[config.mk]
export PLATFORM = asap7
export DESIGN_NAME = alu_sequencer
export DESIGN_NICKNAME = d
export VERILOG_FILES = /design/src/rtl/alu_sequencer.sv
export SDC_FILE = /design/constraint.sdc
export NUM_CORES = 1
export LEC_CHECK = 0
export ABC_AREA = 1
export BUFFER_PORTS_ARGS = -buffer_cell BUFx2_ASAP7_75t_R
export CORE_ASPECT_RATIO = 1.1
export CORE_MARGIN = 2
export CORE_UTILIZATION = 40
export CORNER = BC
export DETAILED_ROUTE_END_ITERATION = 8
export PLACE_DENSITY = 0.58
export SYNTH_ARGS = -nofsm -noshare
export SYNTH_HDL_FRONTEND = slang
export SYNTH_SLANG_ARGS = --single-unit
[constraint.sdc]
# times in ps, capacitances in fF
create_clock -name clock -period 290 [get_ports clock]
set_clock_uncertainty 15 [all_clocks]
set_input_delay 29 -clock clock [delete_from_list [all_inputs] [get_ports clock]]
set_output_delay 29 -clock clock [all_outputs]
set_load 1 [all_outputs]
[src/rtl/alu_sequencer.sv]
`default_nettype none
`timescale 1ns/1ps
// ============================================================================
//  Module   : alu_sequencer
//  Brief    : Multicycle decode/execute/writeback sequencer for the i281 ALU
//             datapath with a retired-instruction counter.
//  Options  : ALU_SEQ_FLAGS_EN - enables flags_we and makes CMP (opcode 6) legal.
//  Revision : 1.0 - initial release
// ============================================================================
module alu_sequencer #(
    parameter int OPC_W = 4,
    parameter int CNT_W = 16
) (
    input  logic             clock,
    input  logic             reset,
    input  logic             i_run,
    input  logic             i_start,
    input  logic [OPC_W-1:0] i_opcode,
    output logic [2:0]       o_alu_op,
    output logic             o_srcb_sel,
    output logic             o_c22,
    output logic             o_flags_we,
    output logic             o_reg_we,
    output logic             o_busy,
    output logic             o_done,
    output logic             o_err,
    output logic [CNT_W-1:0] o_instr_count
);

    localparam logic [OPC_W-1:0] c_OP_ADD    = OPC_W'(0);
    localparam logic [OPC_W-1:0] c_OP_ADDI   = OPC_W'(1);
    localparam logic [OPC_W-1:0] c_OP_SUB    = OPC_W'(2);
    localparam logic [OPC_W-1:0] c_OP_SUBI   = OPC_W'(3);
    localparam logic [OPC_W-1:0] c_OP_SHIFTL = OPC_W'(4);
    localparam logic [OPC_W-1:0] c_OP_SHIFTR = OPC_W'(5);
    localparam logic [OPC_W-1:0] c_OP_CMP    = OPC_W'(6);

    localparam logic [2:0] c_ALU_ADD = 3'b000;
    localparam logic [2:0] c_ALU_SUB = 3'b001;
    localparam logic [2:0] c_ALU_SHL = 3'b010;
    localparam logic [2:0] c_ALU_SHR = 3'b011;

    typedef enum logic [2:0] {
        S_IDLE      = 3'd0,
        S_DECODE    = 3'd1,
        S_EXECUTE   = 3'd2,
        S_WRITEBACK = 3'd3,
        S_DONE      = 3'd4,
        S_FAULT     = 3'd5
    } state_t;

    state_t             r_state;
    state_t             w_next;
    logic [OPC_W-1:0]   r_opcode;
    logic [CNT_W-1:0]   r_count;

    logic               w_is_cmp;
    logic               w_legal;
    logic               w_flags_en;
    logic               w_enter_done;
    logic               w_c22;
    logic               w_flags_we;
    logic               w_reg_we;
    logic               w_done;
    logic               w_err;
    logic [2:0]         w_alu_op;
    logic               w_srcb_sel;

    assign w_is_cmp = (r_opcode == c_OP_CMP);

`ifdef ALU_SEQ_FLAGS_EN
    assign w_flags_en = 1'b1;
    assign w_legal    = (r_opcode <= c_OP_CMP);
`else
    assign w_flags_en = 1'b0;
    assign w_legal    = (r_opcode < c_OP_CMP);
`endif

    // Datapath selects decode straight from the latched opcode, so they
    // naturally hold through DONE/FAULT/IDLE until the next accept.
    always_comb begin
        w_alu_op   = c_ALU_ADD;
        w_srcb_sel = 1'b0;
        case (r_opcode)
            c_OP_ADD:    w_alu_op = c_ALU_ADD;
            c_OP_ADDI: begin
                w_alu_op   = c_ALU_ADD;
                w_srcb_sel = 1'b1;
            end
            c_OP_SUB:    w_alu_op = c_ALU_SUB;
            c_OP_SUBI: begin
                w_alu_op   = c_ALU_SUB;
                w_srcb_sel = 1'b1;
            end
            c_OP_SHIFTL: w_alu_op = c_ALU_SHL;
            c_OP_SHIFTR: w_alu_op = c_ALU_SHR;
            c_OP_CMP:    w_alu_op = c_ALU_SUB;
            default:     w_alu_op = c_ALU_ADD;
        endcase
    end

    always_ff @(posedge clock or posedge reset) begin
        if (reset) begin
            r_state <= S_IDLE;
        end else if (i_run) begin
            r_state <= w_next;
        end
    end

    always_comb begin
        w_next     = r_state;
        w_c22      = 1'b0;
        w_flags_we = 1'b0;
        w_reg_we   = 1'b0;
        w_done     = 1'b0;
        w_err      = 1'b0;
        case (r_state)
            S_IDLE: begin
                if (i_start) begin
                    w_next = S_DECODE;
                end
            end
            S_DECODE: begin
                w_next = w_legal ? S_EXECUTE : S_FAULT;
            end
            S_EXECUTE: begin
                w_c22      = ~w_is_cmp;
                w_flags_we = w_flags_en;
                w_next     = w_is_cmp ? S_DONE : S_WRITEBACK;
            end
            S_WRITEBACK: begin
                w_reg_we = 1'b1;
                w_next   = S_DONE;
            end
            S_DONE: begin
                w_done = 1'b1;
                w_next = S_IDLE;
            end
            S_FAULT: begin
                w_err  = 1'b1;
                w_next = S_IDLE;
            end
            default: begin
                w_next = S_IDLE;
            end
        endcase
    end

    always_ff @(posedge clock or posedge reset) begin
        if (reset) begin
            r_opcode <= '0;
        end else if (i_run && (r_state == S_IDLE) && i_start) begin
            r_opcode <= i_opcode;
        end
    end

    assign w_enter_done = i_run && (w_next == S_DONE) && (r_state != S_DONE);

    always_ff @(posedge clock or posedge reset) begin
        if (reset) begin
            r_count <= '0;
        end else if (w_enter_done) begin
            r_count <= r_count + CNT_W'(1);
        end
    end

    // Strobes are suppressed while frozen; selects and busy stay state-decoded.
    assign o_c22         = w_c22      & i_run;
    assign o_flags_we    = w_flags_we & i_run;
    assign o_reg_we      = w_reg_we   & i_run;
    assign o_done        = w_done     & i_run;
    assign o_err         = w_err      & i_run;
    assign o_alu_op      = w_alu_op;
    assign o_srcb_sel    = w_srcb_sel;
    assign o_busy        = (r_state != S_IDLE);
    assign o_instr_count = r_count;

endmodule
`default_nettype wire
; ---- After elaboration in Yosys (flattened, before gate mapping)
; Index checks and enable logic that the tools add are counted.
; Widths: inputs -> output; s select.
[totals]
reg_bits = 23
output_inout_bits = 26
word_cells = 41
[classes]
n_eq_ne = 13
addsub = 1
muxes = 10
n_reduce_logical = 8
n_bitwise = 5
magnitude_cmp = 1
[op_table]
columns = cell, n
row1 = $add 16x1->16 const B, 1
row2 = $eq 4x3->1 const B, 3
row3 = $pmux 3 s4, 1
row4 = $eq 3x3->1 const B, 3
row5 = $mux 3, 3
row6 = $eq 4x2->1 const B, 2
row7 = $eq 3x2->1 const B, 2
row8 = $pmux 2 s3, 1
row9 = $mux 1, 5
row10 = $and 1x1->1, 4
row11 = $eq 4x1->1 const B, 1
row12 = $logic_and 1x1->1, 4
row13 = $lt 4x3->1 const B, 1
row14 = $eq 3x1->1 const B, 1
row15 = $logic_not 3->1, 1
row16 = $ne 3x3->1 const B, 1
row17 = $reduce_bool 3->1, 1
row18 = $reduce_or 3->1, 1
row19 = $reduce_or 2->1, 1
row20 = $not 1->1, 1

; ---- Longest topological paths before layout
; Gate-level depths: netlist of run 1.
[logic_depth]
ltp_word = 6
ltp_mapped = 7

; ---- Worst setup path before layout of run 1
; No wires, ideal clock.
[synth_path]
path_type = register to register
startpoint = reg r_opcode[3]
endpoint = reg r_count[1] (netlist: o_instr_count[1])
setup_ps = 14.6
required_ps = 260.4
t_arrival_ps = 151.1
stages_incl_launch_ff = 8
period_less_slack_ps = 180.6
slack_ps = 109.4
cell_sequence = DFFASRHQNx1 -> NAND2x2 -> INVx2 -> NAND2x1 -> AOI21x1 -> BUFx6f -> AO21x1 -> AND2x4
[synth_between]
elab_chain_len = 6
elab_cells_between_ends = 8
cone_classes = order compare (1) / eq/ne (2) / mux (3) / reduce/logical (2)
[synth_rtl]
columns = element, line
row1 = start: declaration, 54  ; logic [OPC_W-1:0] r_opcode;
row2 = start signal: assignment, 153  ; r_opcode <= i_opcode;
row3 = $lt 4x3->1 or $eq 4x3->1 (tied branches), "76, 69"
row4 = "$mux 3, on equally long branches", "124, 129"
row5 = $pmux 3 s4 (*), 117  ; case (r_state)
row6 = $eq 3x3->1 (*), 157  ; assign w_enter_done = i_run && (w_next == S_DONE) && (r_state != S_DONE);
row7 = $logic_and 1x1->1 (*) (2 in a row), 157
row8 = end signal: assignment, 163  ; r_count <= r_count + CNT_W'(1);
row9 = end: declaration, 55  ; logic [CNT_W-1:0] r_count;
; Every way passes the cells marked *; elsewhere a longest branch is shown, timed or not.
; A chain may end at the register's enable or synchronous reset.

; ---- Worst setup path in the final report of run 1
[layout_path]
startpoint = reg r_opcode[3]
endpoint = reg r_count[2] (netlist: o_instr_count[2])
; Same word-level chain as after synthesis.

==> results of run 1 <==
[final cells by class]
type / count / area [µm²] / area share, %
Sequential cell: 23 / 8.72 / 30.6
Timing Repair Buffer: 40 / 2.93 / 10.3
Clock buffer: 4 / 0.452 / 1.58
Tap cell: 56 / 1.63 / 5.73
Tie cell: 25 / 1.09 / 3.83
Multi-Input combinational cell: 110 / 12.2 / 42.8
Inverter: 32 / 1.49 / 5.21
[final timing paths]
| kind | endpoint | slack [ps] | cells after the start | from |
|---|---|---|---|---|
| worst min-delay path | o_instr_count[15] | 9 | 2 | reset |
| worst max register to register | o_instr_count[2] | 69 | 6 | r_opcode[3] |
| max in group asynchronous | o_instr_count[9] | 227 | 2 | reset |
| min in group clock | r_state[2] | 10 | 4 | i_run |
| worst max-delay path | o_instr_count[2] | 69 | 6 | r_opcode[3] |
| worst min register to register | o_instr_count[8] | 31 | 1 | o_instr_count[8] |
[sequential cells by signal (all words and copies together) (netlist names)]
name and count:
o_instr_count 16, r_opcode 4, r_state 3
[through the flow]
stage | std cells | hold slack, ps | power, µW
final | 290 | 8.60 | 512
after global routing | 290 | 8.35 | 535
after CTS | 290 | 9.19 | 518
after detailed placement | 278 | 28.9 | 440
after global placement | 278 | 28.8 | 437
after floorplan | 195 | 16.9 | 389
[power by group]
group,switching [µW],total (µW),internal [µW]
registers,55.7,196,141
logic,130,240,110
clock network,38.8,76.4,37.6
total,224,512,288
[cells by family (layout without fill, tap and decap cells)]
kind of cell	after synthesis	in the layout	share of synthesized area [%]
buf+inv	37	76	8.74
xor+xnor	10	10	7.09
compound gates	24	24	11.5
simple gates	76	76	34.5
flops	23	23	37.9
other cells	2	25	0.380
[synthesized netlist by cell type (all sizes together), types with 4 or more instances]
cell | count | share of area (%)
NAND3 | 4 | 3.4
DFFASRHQN | 23 | 38
INV | 32 | 6.5
XOR2 | 10 | 7.1
BUF | 5 | 2.3
NAND2 | 29 | 12
AOI21 | 4 | 2.0
NOR2 | 30 | 12
OAI21 | 7 | 3.5
AO21 | 7 | 2.7
NOR3 | 4 | 2.8
[layer usage]
layer	routed length (µm)	part of all wire (%)
M2	163	37
M3	226	51
M4	31	7.0
M5	19	4.3
M6	0	0
M7	0	0
[what timing repair did]
item                                    4_1_cts  5_1_grt
endpoints found under the hold margin         4        0
resized for setup                             0        0
endpoints found under the setup margin        0        0
hold buffers                                  8        0
[critical path, delay by kind of cell, from the launching register on]
kind | cells | cell delay (ps)
buf+inv | 1 | 7
simple gates | 3 | 56
flops | 1 | 63
compound gates | 1 | 36
xor+xnor | 1 | 29
==> out/metrics.csv, run 1 <==
metric,value,unit
Async SR Flop Fraction,100,%
worst-path cell chain,NAND2x2 -> INVx2 -> NAND2x1 -> AOI21x1 -> NAND2x1 -> XOR2x2,
slowest CP cell,DFFASRHQNx1,
register area share after synthesis,37.9,%
Main synth FF type,DFFASRHQNx1,
setup TNS,0,ps
Final period util,76.4,%
H-tree depth,1,
WP data required,300,ps
Crit path top cell by count,NAND2x1,
Post-DRT Antenna Nets,0,
Setup WS pre-CTS,72.9,ps
GR M4 Demand/Resource,1.72,%
Yosys reg bits,23,
max_cap viols,0,
Crit path largest cell delay,63,ps
Max-slew headroom,54.9,%
clock-pin slew on the worst setup and hold paths,30,ps
routed len/inst,1.52,µm
design area,28.5,µm²
Placement Cell Area,27.5,µm²
vias in the first global route,1569,
Synth-to-Final Area Change,23.9,%
Rows,28,
Fmax,4510,MHz
min Tclk post-route,221,ps
largest net degree at the start of global routing,24,
Cell variety after synth,27,
Final Hold Fails,0,
most frequent standard cell in the layout excluding fill and tap cells,BUFx2,
outcome,finished clean,
GRT M2 Usage,8.09,%
first-pass GRT wire length,731,µm
utilization after layout,52.9,%
CTS Root Cell,BUFx2,
GRT Util Overall,4.19,%
Die H,12.0,µm
clock buffer depth,2,
final setup vio count,0,
Syn Area/Cell,0.134,µm²
vias post-DR,1535,
drt first pass iters,2,
vias per cell,5.29,
DP HPWL,360,µm
Ports,34,
TritonCTS buffer count,3,
worst skew pair latency,37,ps
most frequent cells in the layout,"BUFx2 (42), INVx1 (27), NAND2x1 (26), NOR2x1 (26)",
DRT iter0 DRCs,20,
Worst setup SP type,register,
DRC,0,
"critical path fanouts, max",13,
Total Wirelength,440,µm
Buffers on Ports,31,
remaining global-route overflow,0,
unrepaired setup endpoints after global routing,no,
Clock Sinks,23,
HP Class,in2async,
worst setup margin,68.5,ps
cell count after synthesis,172,
Peak supply drop,3.78,mV
initial core utilization,42.7,%
GR Util M3,9.21,%
Worst Setup Path Type,reg2reg,
CP Capture Type,register,
Die Wd,11.2,µm
TritonCTS clock tree,built,
die area,134,µm²
antenna diode count,0,
Power Density,18000,mW/mm²
Slew Limit Fails,0,
nets,243,
busiest metal layer after global routing,M3,
Leak,0.0145,µW
core area,53.9,µm²
Post-CTS Setup Inserts,0,
fill cell count,293,
"Arr. time, crit path",231,ps
Syn Std Cell Area,23.0,µm²
actual slew at the worst max-slew pin,144,ps
layout cell share with drive strength beyond 1,30.3,%
synth warn,1,
GP Congestion,0.555,
No activity file was read; power rests on OpenSTA's default activity.
==> run 2: changes to the inputs <==
Settings changed: PLACE_DENSITY 0.58 to 0.6.
Clock period 290 ps to 180 ps, I/O delays scaled along.
==> out/metrics.csv, run 2 (synthesis gave the netlist of run 1 again) <==
metric,value,unit
outcome,finished with violations,
failing checks,negative setup slack,
Die H,12.0,µm
die area,134,µm²
nets,285,
Placement Cell Area,29.5,µm²
core area,53.9,µm²
final setup vio count,9,
Total Wirelength,451,µm
Post-DRT Antenna Nets,0,
min Tclk post-route,186,ps
GRT Util Overall,4.30,%
most frequent standard cell in the layout excluding fill and tap cells,BUFx2,
Fmax,5390,MHz
layout cell share with drive strength beyond 1,44.2,%
clock-pin slew on the worst setup and hold paths,29,ps
Power Density,29600,mW/mm²
max_cap viols,0,
Final period util,103,%
"critical path fanouts, max",8,
family with the most delay on the worst path,flip-flops,
"Arr. time, crit path",195,ps
worst-path cell chain,NOR2x2 -> BUFx3 -> NAND2x1 -> AOI21x1 -> BUFx6f -> AO21x1 -> AND2x4,
largest net degree at the start of global routing,24,
DP HPWL,368,µm
total power,970,µW
routed len/inst,1.36,µm
Synth-to-Final Area Change,42.3,%
Clock Sinks,23,
most frequent cells in the layout,"BUFx2 (42), BUFx3 (39), NOR2x1 (24)",
Layout Cells excl Fill,332,
actual slew at the worst max-slew pin,54.3,ps
TritonCTS clock tree,built,
WP data required,189,ps
Ports,34,
Placed Cells,300,
TritonCTS buffer count,3,
design area,32.8,µm²
CTS Root Cell,BUFx2,
Peak supply drop,5.39,mV
first-pass GRT wire length,751,µm
hold_ws,2.37,ps
Rows,28,
worst skew pair latency,36,ps
CP Capture Type,register,
H-tree depth,1,
drt first pass iters,4,
antenna diode count,0,
Slew Limit Fails,0,
initial core utilization,42.7,%
vias per cell,5.10,
Final Hold Fails,0,
CP Buf/Inv Count,2,
worst setup margin,-5.68,ps
DRC,0,
unrepaired setup endpoints after global routing,yes,
slowest CP cell,DFFASRHQNx1,
Leak,0.0193,µW
remaining global-route overflow,0,
vias post-DR,1694,
Die Wd,11.2,µm
multi-input logic area,12.6,µm²
Max-slew headroom,83.0,%
GP Congestion,0.549,
max reg flops,16,
HP Class,in2reg,
Worst Setup Path Type,reg2reg,
Worst setup SP type,register,
Storage cell area,8.72,µm²
DRT iter0 DRCs,29,
clock buffer depth,2,
Buffers on Ports,31,
vias in the first global route,1667,
Crit path largest cell delay,53,ps
fill cell count,326,
-- run 2: changes by cell type in the layout (fill, tap and decap cells not counted), sizes merged --
cell	change
BUF	+42
-- run 2: worst paths after layout --
kind / start / endpoint / slack (ps) / depth (start not counted)
max in group asynchronous: reset / o_instr_count[2] / 125 / 5
setup reg to reg: r_opcode[2] / o_instr_count[5] / -6 / 7
min in group asynchronous: reset / r_opcode[2] / 8 / 5
hold / removal: i_opcode[3] / r_opcode[3] / 2 / 4
setup / recovery: r_opcode[2] / o_instr_count[5] / -6 / 7
hold reg to reg: o_instr_count[12] / o_instr_count[12] / 35 / 1
-- run 2: final cells by class --
type                    instances  share of cell area [%]
flip-flops and latches         23                    26.6
inverters                      32                    4.76
tie cells                      25                    3.34
multi-input cells             110                    38.3
repair buffers                 82                    21.1
well taps                      56                    4.98
clock buffers                   4                   0.890
-- run 2: layer usage --
metal	GRT usage, %	vias to the layer above	routed length [µm]
M7	0	-	0
M6	0	0	0
M5	1.13	0	17
M4	1.81	20	36
M3	9.86	65	242
M2	7.91	910	155
M1	-	699	-
-- run 2: worst reg2reg max path: cells and delay by family, from the launching register on --
| kind | cells | stage delay (ps) |
|---|---|---|
| flops | 1 | 53 |
| buf+inv | 2 | 37 |
| compound gates | 2 | 36 |
| simple gates | 3 | 32 |
-- run 2: timing repair --
item                                   CTS  global route
gates resized for setup                 15             8
endpoints found under the hold margin   30             0
setup endpoints to repair               10            17
hold buffers                            15             0
setup buffers                            5             8
pin swaps                                5             9
-- run 2: where the power goes --
group,switching (µW),internal (µW)
sequential,58.4,226
combinational,285,312
clock,58.4,29.9
-- run 2: through the flow --
step,worst slack [ps],TNS (ps),utilization [%]
floorplan,-0.629,-1.44,-
global placement,2.12,0,54.7
detailed placement,1.30,0,54.7
CTS,-9.05,-30.9,58.9
global route,-13.3,-136,60.8
finish,-5.68,-31.5,60.8
==> run 3: changes to the inputs <==
Settings changed: RECOVER_POWER set to 100.
==> out/metrics.csv, run 3 (synthesis gave the netlist of run 1 again) <==
metric,value,unit
Final period util,103,%
vias post-DR,1695,
Seq pwr share,29.3,%
routed len/inst,1.36,µm
Ports,34,
unrepaired setup endpoints after global routing,yes,
Fmax,5390,MHz
largest net degree at the start of global routing,24,
Clock Sinks,23,
Die Wd,11.2,µm
CP Capture Type,register,
H-tree depth,1,
HP Class,in2reg,
clock-pin slew on the worst setup and hold paths,29,ps
Cell Int Power,568,µW
core area,53.9,µm²
FF-to-FF path depth,7,
Sw Pwr,402,µW
Placed Cells,300,
vias in the first global route,1667,
Setup WS pre-CTS,1.30,ps
wire length on M2,156,µm
Post-DRT Antenna Nets,0,
antenna diode count,0,
Placement Cell Area,29.5,µm²
GRT Util Overall,4.30,%
setup TNS,-31.9,ps
GP Congestion,0.549,
CTS Root Cell,BUFx2,
Synth-to-Final Area Change,42.0,%
most frequent standard cell in the layout excluding fill and tap cells,BUFx2,
outcome,finished with violations,
Worst Setup Path Type,reg2reg,
remaining global-route overflow,0,
WP data required,189,ps
drt first pass iters,4,
initial core utilization,42.7,%
die area,134,µm²
Total Wirelength,452,µm
"critical path fanouts, max",8,
min Tclk post-route,186,ps
Buffers on Ports,31,
Power Density,29700,mW/mm²
most frequent cells in the layout,"BUFx2 (46), BUFx3 (35), INVx1 (24), NOR2x1 (24)",
sw frac,41.5,%
WL M4,36,µm
Routed M3 length,242,µm
clock buffer depth,2,
share of total power in combinational logic,61.6,%
Die H,12.0,µm
TritonCTS clock tree,built,
actual slew at the worst max-slew pin,76.7,ps
Layout Cells excl Fill,332,
max_cap viols,0,
failing checks,negative setup slack,
nets,285,
hold_ws,2.37,ps
"Arr. time, crit path",195,ps
worst hold path depth,4,
clock power share,9.1,%
Max-slew headroom,76.0,%
DRC,0,
Slew Limit Fails,0,
worst setup margin,-5.69,ps
Peak supply drop,5.39,mV
Worst setup SP type,register,
worst skew pair latency,36,ps
Leak,0.0192,µW
final setup vio count,10,
first-pass GRT wire length,751,µm
Rows,28,
DRT iter0 DRCs,26,
Final Hold Fails,0,
max reg flops,16,
vias per cell,5.11,
layout cell share with drive strength beyond 1,43.8,%
fill cell count,328,
DP HPWL,368,µm
TritonCTS buffer count,3,
design area,32.7,µm²
run 3: area by class of cell:
class                      count  area, µm²  share of cell area [%]
tie                           25       1.09                    3.35
multi-input combinational    110       12.6                    38.4
clock buffer                   4      0.292                   0.892
inverter                      32       1.55                    4.73
tap                           56       1.63                    5.00
timing repair buffer          82       6.85                    21.0
sequential                    23       8.72                    26.7
run 3: final timing paths:
check | from | endpoint | slack, ps
max in group asynchronous | reset | o_instr_count[2] | 116
min in group asynchronous | reset | r_opcode[2] | 14
min | i_opcode[3] | r_opcode[3] | 2
max reg2reg | r_opcode[2] | o_instr_count[5] | -6
min reg2reg | o_instr_count[12] | o_instr_count[12] | 35
max | r_opcode[2] | o_instr_count[5] | -6
run 3: per-layer routing:
metal,track usage [%],vias up,share of wire [%]
M1,-,699,-
M2,7.91,911,35
M3,9.86,65,54
M4,1.81,20,8.0
M5,1.13,0,3.8
M6,0,0,0
M7,0,-,0
run 3: metrics by stage:
step                      power, µW  utilization, %
final                           970            60.7
after global routing           1010            60.7
after CTS                       936            58.9
after detailed placement        783            54.7
after global placement          783            54.7
after floorplan                 628               -
run 3: repair_timing:
action | in CTS | in global routing
hold endpoints to repair | 30 | 0
hold buffers | 15 | 0
setup buffers | 5 | 8
gates resized for setup | 15 | 8
pin swaps | 5 | 9
endpoints found under the setup margin | 10 | 17
run 3: worst max-delay path: stages (launching register included):
cell and delay [ps]:
DFFASRHQNx1 53, NOR2x2 12, BUFx3 14, NAND2x1 7, AOI21x1 20, BUFx6f 22, AO21x1 16, AND2x4 13
run 3: power groups by stage:
stage | clock, µW | sequential (µW) | combinational, µW
final | 88.3 | 284 | 597
after global routing | 96.0 | 288 | 625
after CTS | 90.6 | 285 | 560
after detailed placement | 0 | 295 | 489
after global placement | 0 | 294 | 489
after floorplan | 0 | 313 | 314
